File: src/rtl/touch_channel_scheduler.sv
// Sequences Z -> X -> Y touch conversions through the SPI conversion engine and publishes kept samples.
// Optional build macro TOUCH_SCALE_EN: X/Y samples carry offset-and-shift scaled coordinates.
module touch_channel_scheduler #(
    parameter int unsigned SETTLE_CONV = 7,
    parameter logic [11:0] Z_THRESH    = 12'h100,
    parameter int unsigned TIMEOUT     = 1023,
    parameter logic [7:0]  CMD_Z       = 8'hB3,
    parameter logic [7:0]  CMD_X       = 8'hD3,
    parameter logic [7:0]  CMD_Y       = 8'h93
) (
    input  logic        cclk,
    input  logic        rst,
    input  logic        enable,
    output logic        xfer_start,
    output logic [7:0]  xfer_cmd,
    input  logic        xfer_busy,
    input  logic        xfer_done,
    input  logic [11:0] xfer_data,
    output logic [11:0] z_sample,
    output logic        z_valid,
    output logic [11:0] x_sample,
    output logic        x_valid,
    output logic [11:0] y_sample,
    output logic        y_valid,
    output logic        touched,
    output logic        frame_done,
    output logic        timeout_err
);

    localparam int unsigned TW       = (TIMEOUT > 1) ? $clog2(TIMEOUT) : 1;
    localparam logic [TW-1:0] TMO_LAST = TW'(TIMEOUT - 1);
    localparam logic [3:0]    CNT_LAST = 4'(SETTLE_CONV);

    typedef enum logic [1:0] {IDLE, ISSUE, WAIT, SAMPLE} state_t;
    typedef enum logic [1:0] {CH_Z, CH_X, CH_Y} chan_t;

    state_t        state_q, state_d;
    chan_t         chan_q, chan_d;
    logic [3:0]    cnt_q, cnt_d;
    logic [TW-1:0] tmo_q, tmo_d;
    logic [11:0]   kept_q;
    logic          start_c;
    logic          latch_c;
    logic          tmo_fire_c;

`ifdef TOUCH_SCALE_EN
    function automatic logic [11:0] scale_x(input logic [11:0] raw);
        return (raw < 12'd145) ? 12'd25 : ((raw - 12'd145) >> 2) + 12'd25;
    endfunction

    function automatic logic [11:0] scale_y(input logic [11:0] raw);
        return (raw < 12'd95) ? 12'd20 : ((raw - 12'd95) >> 3) + 12'd20;
    endfunction
`else
    function automatic logic [11:0] scale_x(input logic [11:0] raw);
        return raw;
    endfunction

    function automatic logic [11:0] scale_y(input logic [11:0] raw);
        return raw;
    endfunction
`endif

    // NOTE: state registers use non-blocking assignments so every flop samples pre-edge values.
    always_ff @(posedge cclk) begin
        if (rst) begin
            state_q <= IDLE;
            chan_q  <= CH_Z;
            cnt_q   <= '0;
            tmo_q   <= '0;
        end else begin
            state_q <= state_d;
            chan_q  <= chan_d;
            cnt_q   <= cnt_d;
            tmo_q   <= tmo_d;
        end
    end

    // NOTE: every signal written here gets a default first, otherwise a latch is inferred.
    always_comb begin
        state_d    = state_q;
        chan_d     = chan_q;
        cnt_d      = cnt_q;
        tmo_d      = tmo_q;
        start_c    = 1'b0;
        latch_c    = 1'b0;
        tmo_fire_c = 1'b0;
        case (state_q)
            IDLE: begin
                if (enable) begin
                    state_d = ISSUE;
                    chan_d  = CH_Z;
                    cnt_d   = '0;
                end
            end
            ISSUE: begin
                if (!xfer_busy) begin
                    start_c = 1'b1;
                    tmo_d   = '0;
                    state_d = WAIT;
                end
            end
            WAIT: begin
                // A done in the same cycle as the timeout boundary takes priority.
                if (xfer_done) begin
                    if (cnt_q == CNT_LAST) begin
                        latch_c = 1'b1;
                        state_d = SAMPLE;
                    end else begin
                        cnt_d   = cnt_q + 4'd1;
                        state_d = ISSUE;
                    end
                end else if (tmo_q == TMO_LAST) begin
                    tmo_fire_c = 1'b1;
                    cnt_d      = '0;
                    state_d    = ISSUE;
                end else begin
                    tmo_d = tmo_q + TW'(1);
                end
            end
            SAMPLE: begin
                cnt_d   = '0;
                state_d = ISSUE;
                case (chan_q)
                    CH_Z:    chan_d = CH_X;
                    CH_X:    chan_d = CH_Y;
                    default: begin
                        chan_d  = CH_Z;
                        state_d = enable ? ISSUE : IDLE;
                    end
                endcase
            end
            default: state_d = IDLE;
        endcase
    end

    // The start strobe is masked while reset is held so the reset cycle never launches a transfer.
    assign xfer_start = start_c && !rst;

    always_comb begin
        case (chan_q)
            CH_X:    xfer_cmd = CMD_X;
            CH_Y:    xfer_cmd = CMD_Y;
            default: xfer_cmd = CMD_Z;
        endcase
    end

    always_ff @(posedge cclk) begin
        if (rst) begin
            kept_q      <= '0;
            z_sample    <= '0;
            x_sample    <= '0;
            y_sample    <= '0;
            z_valid     <= 1'b0;
            x_valid     <= 1'b0;
            y_valid     <= 1'b0;
            touched     <= 1'b0;
            frame_done  <= 1'b0;
            timeout_err <= 1'b0;
        end else begin
            z_valid     <= 1'b0;
            x_valid     <= 1'b0;
            y_valid     <= 1'b0;
            frame_done  <= 1'b0;
            timeout_err <= tmo_fire_c;
            if (latch_c) begin
                kept_q <= xfer_data;
            end
            if (state_q == SAMPLE) begin
                case (chan_q)
                    CH_Z: begin
                        z_sample <= kept_q;
                        z_valid  <= 1'b1;
                        touched  <= (kept_q >= Z_THRESH);
                    end
                    CH_X: begin
                        if (touched) begin
                            x_sample <= scale_x(kept_q);
                            x_valid  <= 1'b1;
                        end
                    end
                    default: begin
                        if (touched) begin
                            y_sample <= scale_y(kept_q);
                            y_valid  <= 1'b1;
                        end
                        frame_done <= 1'b1;
                    end
                endcase
            end
        end
    end

endmodule

File: config.mk
export PLATFORM = ihp-sg13g2
export DESIGN_NAME = touch_channel_scheduler
export DESIGN_NICKNAME = d
export VERILOG_FILES = /design/src/rtl/touch_channel_scheduler.sv
export SDC_FILE = /design/constraint.sdc
export NUM_CORES = 1
export LEC_CHECK = 0
export BUFFER_PORTS_ARGS = -buffer_cell sg13g2_buf_4
export CORE_ASPECT_RATIO = 1.5
export CORE_UTILIZATION = 30
export CTS_CLUSTER_SIZE = 5
export DETAILED_ROUTE_END_ITERATION = 10
export PLACE_DENSITY = 0.51
export SLEW_MARGIN = 0
export SYNTH_ARGS = -nofsm -noshare
export SYNTH_HDL_FRONTEND = slang
export SYNTH_SLANG_ARGS = --single-unit
export TNS_END_PERCENT = 100
File: constraint.sdc
create_clock -name cclk -period 1.35 [get_ports cclk]
set_clock_uncertainty 0.05 [all_clocks]
set_input_delay 0 -clock cclk [delete_from_list [all_inputs] [get_ports cclk]]
set_output_delay 0 -clock cclk [all_outputs]
set_load 0.01 [all_outputs]
* Word level (Yosys, flattened, before mapping) *
Cells that the tools add are included.
Widths: inputs -> output; s select.

storage, ports and cells
  word-level logic and storage cells = 83
  register bits = 72
  bits of input ports = 17
  output and inout port bits = 51

cells by class
  order comparisons = 1
  mux-type cells = 30
  reductions and logical operators = 19
  eq/ne operators = 13
  bitwise logic cells = 4
  $add $sub $neg = 2

operator list
  kind                   count
  $mux 10                3
  $pmux 10 s2            1
  $mux 4                 4
  $pmux 7 s2             1
  $ge 12x9->1 const B    1
  $mux 2                 6
  $pmux 4 s3             1
  $mux 1                 11
  $add 10x1->10 const B  1
  $eq 10x10->1 const B   1
  $reduce_and 3->1       3
  $ne 2x2->1 const B     4
  $pmux 2 s2             2
  $pmux 2 s4             1
  $reduce_and 4->1       2
  $eq 2x2->1 const B     3
  $ne 3x3->1 const B     2
  $reduce_or 3->1        2
  $add 4x1->4 const B    1
  $eq 2x1->1 const B     2
  $eq 4x3->1 const B     1
  $logic_not 2->1        2
  $not 1->1              4
  $reduce_and 2->1       2
  other kinds (6)        8

* Logic depth before layout (Yosys ltp) *
Gate-level depths: netlist (run 1).

  depth after elaboration = 4
  depth in mapped cells = 7
  gate-level depth less buffers = 4

* Least setup slack after synthesis (run 1) *
Ideal clock, no wire load.

  kind = reg2reg
  start point = register chan_q[0]
  end point = register x_sample[11]
  clock period less this slack = 1.081 ns
  stages on the path, launching flop included = 6
  arrival time = 0.905 ns
  setup slack = 0.269 ns
  required time = 1.174 ns
  setup time = 0.126 ns
  path buffers = 1
  cells stage by stage = dfrbpq_1 nor2b_1 and4_1 buf_1 nand2_1 a21oi_1

on the way
  longest elaborated chain between the ends = 2

RTL lines
  element                            line  source
  start, declared                    38    chan_t chan_q, chan_d;
  start signal, assigned             73    chan_q <= chan_d;
  $eq 2x1->1                         170   case (chan_q)
  $reduce_and 3->1 (no source line)  n/a
  end signal, assigned               178   x_sample <= scale_x(kept_q);
  end, declared                      21    output logic [11:0] x_sample,

No other way between the ends.
A chain may end at the register's enable or synchronous reset.

* Final worst setup path (run 1) *
  start point = register state_q[1]
  end point = register z_sample[1]

on the way
  longest elaborated chain between the ends = 2

RTL lines
  element                            line  source
  start, declared                    37    state_t state_q, state_d;
  start signal, assigned             72    state_q <= state_d;
  $eq 2x2->1                         169   if (state_q == SAMPLE) begin
  $reduce_and 2->1 (no source line)  n/a
  end signal, assigned               172   z_sample <= kept_q;
  end, declared                      19    output logic [11:0] z_sample,

No other way between the ends.

==> results of run 1 <==
## worst paths after layout
| check | slack, ps | start | depth (start not counted) | end |
|---|---|---|---|---|
| setup / recovery | 140 | state_q[1] | 6 | z_sample[1] |
| hold / removal | 210 | xfer_data[9] | 4 | kept_q[9] |
| setup reg to reg | 140 | state_q[1] | 6 | z_sample[1] |
| hold reg to reg | 240 | cnt_q[3] | 2 | cnt_q[3] |
## where the power goes
group | internal (mW) | switching (mW)
clock network | 1.79 | 0.762
registers | 2.91 | 0.0121
logic | 0.106 | 0.144
total | 4.80 | 0.918
## critical path: cells and delay by family (launching register included)
kind | cells | cell delay (ps)
AO/OA/AOI/OAI | 1 | 70
buffers and inverters | 3 | 490
flip-flops | 1 | 250
AND/OR/NAND/NOR | 2 | 230
## layout make-up
| type | instances | share of cell area |
|---|---|---|
| sequential | 72 | 0.400 |
| multi-input combinational | 271 | 0.275 |
| timing repair buffer | 116 | 0.163 |
| clock buffer | 17 | 0.0850 |
| tie | 78 | 0.0642 |
| inverter | 12 | 0.00741 |
| clock inverter | 8 | 0.00494 |
## sequential cells by signal, indices dropped and copies added (netlist names)
signal / cells
x_sample: 12
z_valid: 1
tmo_q: 10
frame_done: 1
y_valid: 1
cnt_q: 4
chan_q: 2
timeout_err: 1
y_sample: 12
state_q: 2
x_valid: 1
kept_q: 12
z_sample: 12
touched: 1
## synthesized netlist by cell type, types with 5 or more instances
cell,instances
nand2_1,94
o21ai_1,11
a21oi_1,59
buf_1,20
inv_1,12
and2_1,5
dfrbpq_1,72
nor2b_1,11
nand2b_1,17
nand4_1,6
nor3_1,11
nor2_1,18
nand3_1,7
mux2_1,7
## kinds of logic after synthesis
kind of cell | Yosys count
XOR/XNOR | 1
AND/OR/NAND/NOR | 183
other | 2
flip-flops | 72
buffers and inverters | 39
multiplexers | 7
AO/OA/AOI/OAI | 80
## routing by layer
metal / part of all wire / vias up / global-route usage
Metal5: 0 / - / 0
Metal4: 0.012 / 0 / 0
Metal1: - / 1647 / -
Metal3: 0.40 / 25 / 0.0804
Metal2: 0.59 / 1352 / 0.164
==> run summary, run 1 <==
- finished, violations left — result of the run
- fanout limit — violations in the final reports
- simple AND/OR/NAND/NOR gates — largest family of logic cells by synthesized area
- 0.562 — share of synthesized area occupied by flip-flops and latches
- 30 — Cell variety after synth
- 16 — post-cts hold buffer count
- register to register — classification of the worst setup path
- 0.828 GHz — maximum achievable frequency
- 0 — Post-DRT Antenna Nets
- 5.72 mW — power after layout
- 157 um — DR WL Metal4
- 16.3 um2 — mean cell area of the mapped netlist
- 2 — buffer levels on the longest clock path
- 10600 um — HPWL after detailed placement
- 574 — number of cells in the finished layout apart from fillers
- buf_8 — root buf cell
- 94 x nand2_1, 76 x tiehi, 72 x dfrbpq_1 — highest-count cells in the layout ignoring fill and taps
- 5.27 — Vias/cell
- 0 — Setup Buffers After CTS
- 5320 um — WL Metal3
- 72 — Seq cells post-synth
- 211 ps — Final Hold Slack
- register — CP Launch Type
- 0.882 — worst-case headroom to the max-slew limit
- 46 — num rows
- dfrbpq_1 — leading register cell type out of synthesis
- 0 ps — setup_tns
- 1256 — layout filler cell count
- 0 — diode insertion count for antenna repair
- 0 — number of hold-slack violations in the final timing report
- 3116 — number of global-route vias before repair
- 0.0585 — GR Util All Layers
- 153 um — floorplan die width
- 23.4 um — per-cell routed wire length
- 21000 um — global-route wire length before repair
- 0.562 — area fraction of the dominant cell type after synthesis
- 7760 um2 — placed instance area
- 0 — antenna violations before repair
- 0 — tapcells inserted
- 0 — max-slew violations
- 0.0202 — proportion of synthesized area in mux cells
- 72 — Clock Sink Count
- 296 ps — Worst Tran Pin Value
- 649 nW/um2 — power per cell area
- 0.307 — initial cell density of the core
- 0.121 — fraction of the mapped netlist area in compound gates
- 212 um — die extent in y
- 8810 um2 — Non-Filler Cell Area, Final
- 0 — Max-Cap Viols
- 17 — TritonCTS Buffers
- 3530 um2 — Sequential Area
- 0.483 — gpl congestion
- dfrbpq_1 56%, nand2_1 11%, a21oi_1 8.5%, nand2b_1 2.5%, buf_1 2.3% — dominant cells by area after synthesis
- 0 — number of design rule violations left after detail routing
- 32500 um2 — overall die area
- inv_1, nor4_1, buf_2, buf_1, nand2_1, a21oi_1 — cell breakdown of the critical path
- dfrbpq_1 — cell accounting for the most synthesized area
- 250 ps — Slowest Stage Delay on Critical Path
- 17 — maximum number of pins on one net before global-route repair
- 0.148 — share of layout cells above drive strength 1
- 0.895 — final cycle utilization of the critical path
- 0.243 — post-synthesis simple-gate area fraction
- 68 — Boundary Pins
- 1330 ps — Critical Path AT
- 585 — Final Net Count
- 1 — max-fanout violation count
- 61 — number of input and output port buffers inserted
- input port to register — worst min-delay path category
- 1 — number of synthesis warnings
- no — RSZ-0062 raised after global routing
- 142 ps — fin worst setup slack
- 20400 um2 — Core ar.
- 1470 ps — worst endpoint required time
- done — TritonCTS clock tree
- 0 — count of instances resized after the clock tree is built
- 4 — 1st-pass router iterations
- 40.5% — relative area change from synthesis to final layout
- 138 ps — pre-CTS WS
- 6270 um2 — Synth Cell Area
- 0.00846 V — Peak VDD IR
- dfrbpq_1 — master of the slowest instance on the critical path
- 30 ps — Clock Pin Slew Worst Setup and Hold Paths
- 13400 um — wirelength, routed
- 116 — 1st-iter DRT viols
- 1210 ps — minimum clock period
- 0 — total overflow reported by the global router
- register — category of the worst setup path capture point
- 7940 um — wire length the detailed router placed on Metal2
- 0 — Final setup violation count
- 0.00231 — XOR/XNOR share of the synthesized area
- 290 ps — Clock Latency Late Sink
- 778 nW — Leakage
- nand2_1 — leading cell type in the layout, fill and taps excluded
- 533 — count of placed standard cells including taps
- 384 — Syn Inst Count
- 2420 um2 — multi-input combinational cell area
- 0.431 — fin util
- 8 — Max Fanout on Critical Path
- 4 — depth of the CTS H-tree
- 3024 — DR vias
Power figures use the tool's default switching activity.
==> inputs of run 2 (changes only) <==
- ABC_AREA: not set -> 1
==> run summary, run 2 <==
- finished, violations left — result of the run
- fanout limit — violations in the final reports
- 9510 um — HPWL after detailed placement
- 1 — number of synthesis warnings
- compound AO/OA/AOI/OAI gates — largest family of logic cells by synthesized area
- 1910 um2 — multi-input combinational cell area
- dfrbpq_1 — leading register cell type out of synthesis
- 7 — Max Fanout on Critical Path
- buf_8 — root buf cell
- 72 — Seq cells post-synth
- 0 — Final setup violation count
- 0.186 — fraction of the mapped netlist area in compound gates
- 1210 ps — minimum clock period
- 0 — tapcells inserted
- 17 — TritonCTS Buffers
- y_sample[6] — capture point of the worst path
- dfrbpq_1 59%, a21oi_1 10%, o21ai_1 7.8%, nand2_1 4.5%, inv_1 4.1% — dominant cells by area after synthesis
- 0 — max-slew violations
- 208 um — die extent in y
- y_sample[6] — endpoint of the worst register-to-register path
- 16.6 um2 — mean cell area of the mapped netlist
- 2849 — number of global-route vias before repair
- 5.91 mW — power after layout
- register — CP Launch Type
- 0 — Setup Buffers After CTS
- tiehi — leading cell type in the layout, fill and taps excluded
- 0.519 — gpl congestion
- dfrbpq_1 — dominant cell by count in the synthesized netlist
- state_q[1] — Worst setup startpoint
- 72 — Clock Sink Count
- 11800 um — wirelength, routed
- 2746 — DR vias
- 6 — 1st-pass router iterations
- 31100 um2 — overall die area
- 19500 um2 — Core ar.
- buf_1 — most numerous cell on the critical path
- 0 — Post-DRT Antenna Nets
- 0.592 — area fraction of the dominant cell type after synthesis
- 72 x dfrbpq_1, 66 x a21oi_1, 51 x o21ai_1 — commonest cells in the netlist
- 0.0546 — GR Util All Layers
- 76 x tiehi, 72 x dfrbpq_1, 66 x a21oi_1 — highest-count cells in the layout ignoring fill and taps
- 2 — buffer levels on the longest clock path
- 0.895 — final cycle utilization of the critical path
- 158 — 1st-iter DRT viols
- 61 — number of input and output port buffers inserted
- 30 ps — Clock Pin Slew Worst Setup and Hold Paths
- 42.6% — relative area change from synthesis to final layout
- no — RSZ-0062 raised after global routing
- 1 — max-fanout violation count
- 0 — total overflow reported by the global router
- 6860 um — wire length the detailed router placed on Metal2
- 0.592 — share of synthesized area occupied by flip-flops and latches
- 0 — antenna violations before repair
- input port to register — worst min-delay path category
- 290 ps — Clock Latency Late Sink
- 110 um — DR WL Metal4
- 1195 — layout filler cell count
- 743 nW — Leakage
- 28 — Cell variety after synth
- 7 — depth of the worst register-to-register path
- 210 ps — Slowest Stage Delay on Critical Path
- 68 — Boundary Pins
- 0.131 — post-synthesis simple-gate area fraction
- 18500 um — global-route wire length before repair
- 0.186 — share of layout cells above drive strength 1
- register — category of the worst setup path capture point
- 150 um — floorplan die width
- 0.828 GHz — maximum achievable frequency
- 0 — number of design rule violations left after detail routing
- 359 — Syn Inst Count
- 4 — depth of the CTS H-tree
- 140 ps — register-to-register setup slack
- 17 — maximum number of pins on one net before global-route repair
- 696 nW/um2 — power per cell area
- 0 — Max-Cap Viols
- 0 ps — setup_tns
- 0.00487 — XOR/XNOR share of the synthesized area
- nand2_1, inv_1, nand3_1, inv_2, buf_1, buf_1, a21oi_1 — cell breakdown of the critical path
- 4780 um — WL Metal3
- 0.305 — initial cell density of the core
- 5960 um2 — Synth Cell Area
- dfrbpq_1 — cell accounting for the most synthesized area
- 21.4 um — per-cell routed wire length
- 5.01 — Vias/cell
- state_q[1] — beginning of the worst register-to-register path
- 0 — number of hold-slack violations in the final timing report
- 559 — Final Net Count
- 45 — num rows
- 0.0119 V — Peak VDD IR
- 1470 ps — worst endpoint required time
- 0 — proportion of synthesized area in mux cells
- 1330 ps — Critical Path AT
- 3530 um2 — Sequential Area
- 0.919 — worst-case headroom to the max-slew limit
- done — TritonCTS clock tree
- 204 ps — Worst Tran Pin Value
- 0 — diode insertion count for antenna repair
- register to register — classification of the worst setup path
- dfrbpq_1 — master of the slowest instance on the critical path
-- run 2: cell types whose count changed after synthesis, moves of 5 or more --
cell      previous run  this run
inv_1               12        45
nor3_1              11         5
nor2_2               0         5
nand2_2              0         6
nand2b_1            17         5
buf_1               20        12
mux2_1               7         0
nor2b_1             11         3
a21oi_1             59        66
nand2_1             94        37
nand4_1              6         1
o21ai_1             11        51
-- run 2: worst max-delay path: cells and delay by family (launching register included) --
kind                   cells  cell delay, ps
buffers and inverters      4             500
and+or+nand+nor            2             250
DFF                        1             210
AOI/OAI and AO/OA          1              70
-- run 2: cell type report --
class / count / share of cell area
flip-flops and latches: 72 / 0.415
inverters: 48 / 0.0323
tie cells: 78 / 0.0667
clock buffers: 17 / 0.0882
multi-input cells: 214 / 0.225
repair buffers: 111 / 0.167
clock inverters: 8 / 0.00513
-- run 2: layer usage --
| layer | share of wire | GRT usage |
|---|---|---|
| Metal5 | 0 | 0 |
| Metal2 | 0.58 | 0.144 |
| Metal3 | 0.41 | 0.0811 |
| Metal4 | 0.0094 | 0 |
-- run 2: worst min path at each step --
stage             endpoint       from  cells after the start  slack, ps
2_1_floorplan   xfer_start  xfer_busy                      1        -10
3_3_place_gp   timeout_err  xfer_done                      2        110
3_5_place_dp   timeout_err  xfer_done                      2        110
4_1_cts         state_q[0]     enable                      5          5
5_1_grt         state_q[0]     enable                      5         30
6_report        state_q[0]     enable                      5         20
-- run 2: kinds of logic after synthesis --
| logic type | after synthesis |
|---|---|
| AO/OA/AOI/OAI | 120 |
| XOR/XNOR | 2 |
| buffers and inverters | 71 |
| flip-flops | 72 |
| other | 2 |
| AND/OR/NAND/NOR | 92 |
-- run 2: repair_timing --
action                                 4_1_cts  5_1_grt
hold buffers                                15        0
gates resized for setup                      0        0
endpoints found under the hold margin       18        0
-- run 2: per-stage QoR --
step / hold WS [ps] / std cells / setup WS [ps] / utilization / cell area, um2
2_1_floorplan: -11.3 / 435 / 366 / - / 6510
4_1_cts: 4.59 / 548 / 128 / 0.435 / 8490
3_5_place_dp: 106 / 508 / 145 / 0.382 / 7450
6_report: 22.9 / 548 / 142 / 0.435 / 8490
5_1_grt: 27.4 / 548 / 10.0 / 0.435 / 8490
3_3_place_gp: 105 / 508 / 142 / 0.382 / 7450
-- run 2: power by group --
group	switching (mW)	internal [mW]
Clock	0.734	1.79
Sequential	0.0300	2.97
Combinational	0.220	0.171
Total	0.984	4.93
==> inputs of run 3 (changes only) <==
- CTS_BUF_LIST: not set -> sg13g2_buf_16
==> run summary, run 3 (synthesis gave the netlist of run 2 again) <==
- 210 ps — Slowest Stage Delay on Critical Path
- input port to register — worst min-delay path category
- 0 — Setup Buffers After CTS
- register to register — classification of the worst setup path
- 0 — number of hold-slack violations in the final timing report
- 2 — buffer levels on the longest clock path
- 0.917 — worst-case headroom to the max-slew limit
- 68 — Boundary Pins
- dfrbpq_1 — master of the slowest instance on the critical path
- 702 nW/um2 — power per cell area
- 0.504 — sequential share of power
- 4 — 1st-pass router iterations
- 1200 ps — minimum clock period
- 31.6 ps — Final Hold Slack
- 0 ps — setup_tns
- 1910 um2 — multi-input combinational cell area
- tiehi — leading cell type in the layout, fill and taps excluded
- 0.431 — clock network fraction of design power
- 0.065 — Comb pwr share
- 0.187 — share of layout cells above drive strength 1
- nand2_1, inv_1, nand3_1, inv_2, buf_1, buf_1, a21oi_1 — cell breakdown of the critical path
- 9510 um — HPWL after detailed placement
- 5.96 mW — power after layout
- 0 — max-slew violations
- 5.00 — Vias/cell
- 1390 ps — worst endpoint required time
- 4 — crit path buf inv count
- 0 — number of design rule violations left after detail routing
- done — TritonCTS clock tree
- 0 — total overflow reported by the global router
- 4 — depth of the CTS H-tree
- 0 — Post-DRT Antenna Nets
- 0 — antenna violations before repair
- 20 ps — Clock Pin Slew Worst Setup and Hold Paths
- no — RSZ-0062 raised after global routing
- 0.890 — final cycle utilization of the critical path
- 0 — count of instances resized after the clock tree is built
- 0.305 — initial cell density of the core
- 208 um — die extent in y
- 207 ps — Worst Tran Pin Value
- 72 — Clock Sink Count
- 0.0543 — GR Util All Layers
- 0.519 — gpl congestion
- 0.165 — net switching fraction of the power
- 983 uW — net switching component of the power
- 42.4% — relative area change from synthesis to final layout
- 557 — Final Net Count
- register — category of the worst setup path capture point
- buffers and inverters — top cell family by delay on the critical path
- fanout limit — violations in the final reports
- 21.4 um — per-cell routed wire length
- 76 x tiehi, 72 x dfrbpq_1, 66 x a21oi_1 — highest-count cells in the layout ignoring fill and taps
- 1240 ps — Critical Path AT
- 0 — Final setup violation count
- 1197 — layout filler cell count
- 0 — diode insertion count for antenna repair
- 172 — 1st-iter DRT viols
- 31100 um2 — overall die area
- 2730 — DR vias
- 17 — maximum number of pins on one net before global-route repair
- 0 — tapcells inserted
- 743 nW — Leakage
- 150 um — floorplan die width
- 19500 um2 — Core ar.
- 17 — TritonCTS Buffers
- 3530 um2 — Sequential Area
- 2838 — number of global-route vias before repair
- 0.0125 V — Peak VDD IR
- 11700 um — wirelength, routed
- buf_1 — most numerous cell on the critical path
- 0.833 GHz — maximum achievable frequency
- 4.97 mW — Cell Int Power
- register — CP Launch Type
- 1 — max-fanout violation count
- 45 — num rows
- 7 — Max Fanout on Critical Path
- 61 — number of input and output port buffers inserted
- 210 ps — Clock Latency Late Sink
- finished, violations left — result of the run
- 18400 um — global-route wire length before repair
- 0 — Max-Cap Viols
- buf_16 — root buf cell
==> run 3: timing repair <==
action | in CTS | in global routing
endpoints found under the hold margin | 13 | 0
hold buffers | 13 | 0
endpoints found under the setup margin | 0 | 0
==> run 3: metal layers <==
layer / vias to the layer above / wire length [um] / GRT usage
Metal1: 1520 / - / -
Metal2: 1168 / 6830 / 0.144
Metal3: 42 / 4740 / 0.0802
Metal4: 0 / 139 / 0
Metal5: - / 0 / 0
==> run 3: power by group through the flow <==
stage	Clock (mW)	Sequential, mW	Combinational (mW)
2_1_floorplan	0	3.03	0.218
4_1_cts	2.62	3.00	0.391
3_5_place_dp	0	3.03	0.364
3_3_place_gp	0	3.02	0.364
6_report	2.57	3.00	0.387
5_1_grt	2.70	3.01	0.438
==> run 3: through the flow <==
| step | cells | setup WS [ps] | util | area [um2] |
|---|---|---|---|---|
| floorplan | 435 | 366 | - | 6510 |
| global placement | 508 | 142 | 0.382 | 7450 |
| detailed placement | 508 | 145 | 0.382 | 7450 |
| CTS | 546 | 125 | 0.435 | 8480 |
| global route | 546 | 8.37 | 0.435 | 8480 |
| finish | 546 | 149 | 0.435 | 8480 |
==> run 3: worst reg2reg max path, stage delays in order (launching register included) <==
cell,delay (ps)
dfrbpq_1,210
nand2_1,120
inv_1,80
nand3_1,130
inv_2,110
buf_1,170
buf_1,140
a21oi_1,70
==> run 3: area by class of cell <==
cell class / count / area share
Clock buffer: 17 / 0.0909
Clock inverter: 8 / 0.00513
Inverter: 48 / 0.0323
Multi-Input combinational cell: 214 / 0.226
Sequential cell: 72 / 0.416
Tie cell: 78 / 0.0668
Timing Repair Buffer: 109 / 0.163
==> run 3: worst paths after layout <==
kind | start | to | slack (ps) | cells after the start
max | state_q[1] | y_sample[6] | 150 | 7
min | xfer_busy | state_q[0] | 30 | 5
max reg2reg | state_q[1] | y_sample[6] | 150 | 7
min reg2reg | cnt_q[3] | cnt_q[3] | 220 | 2
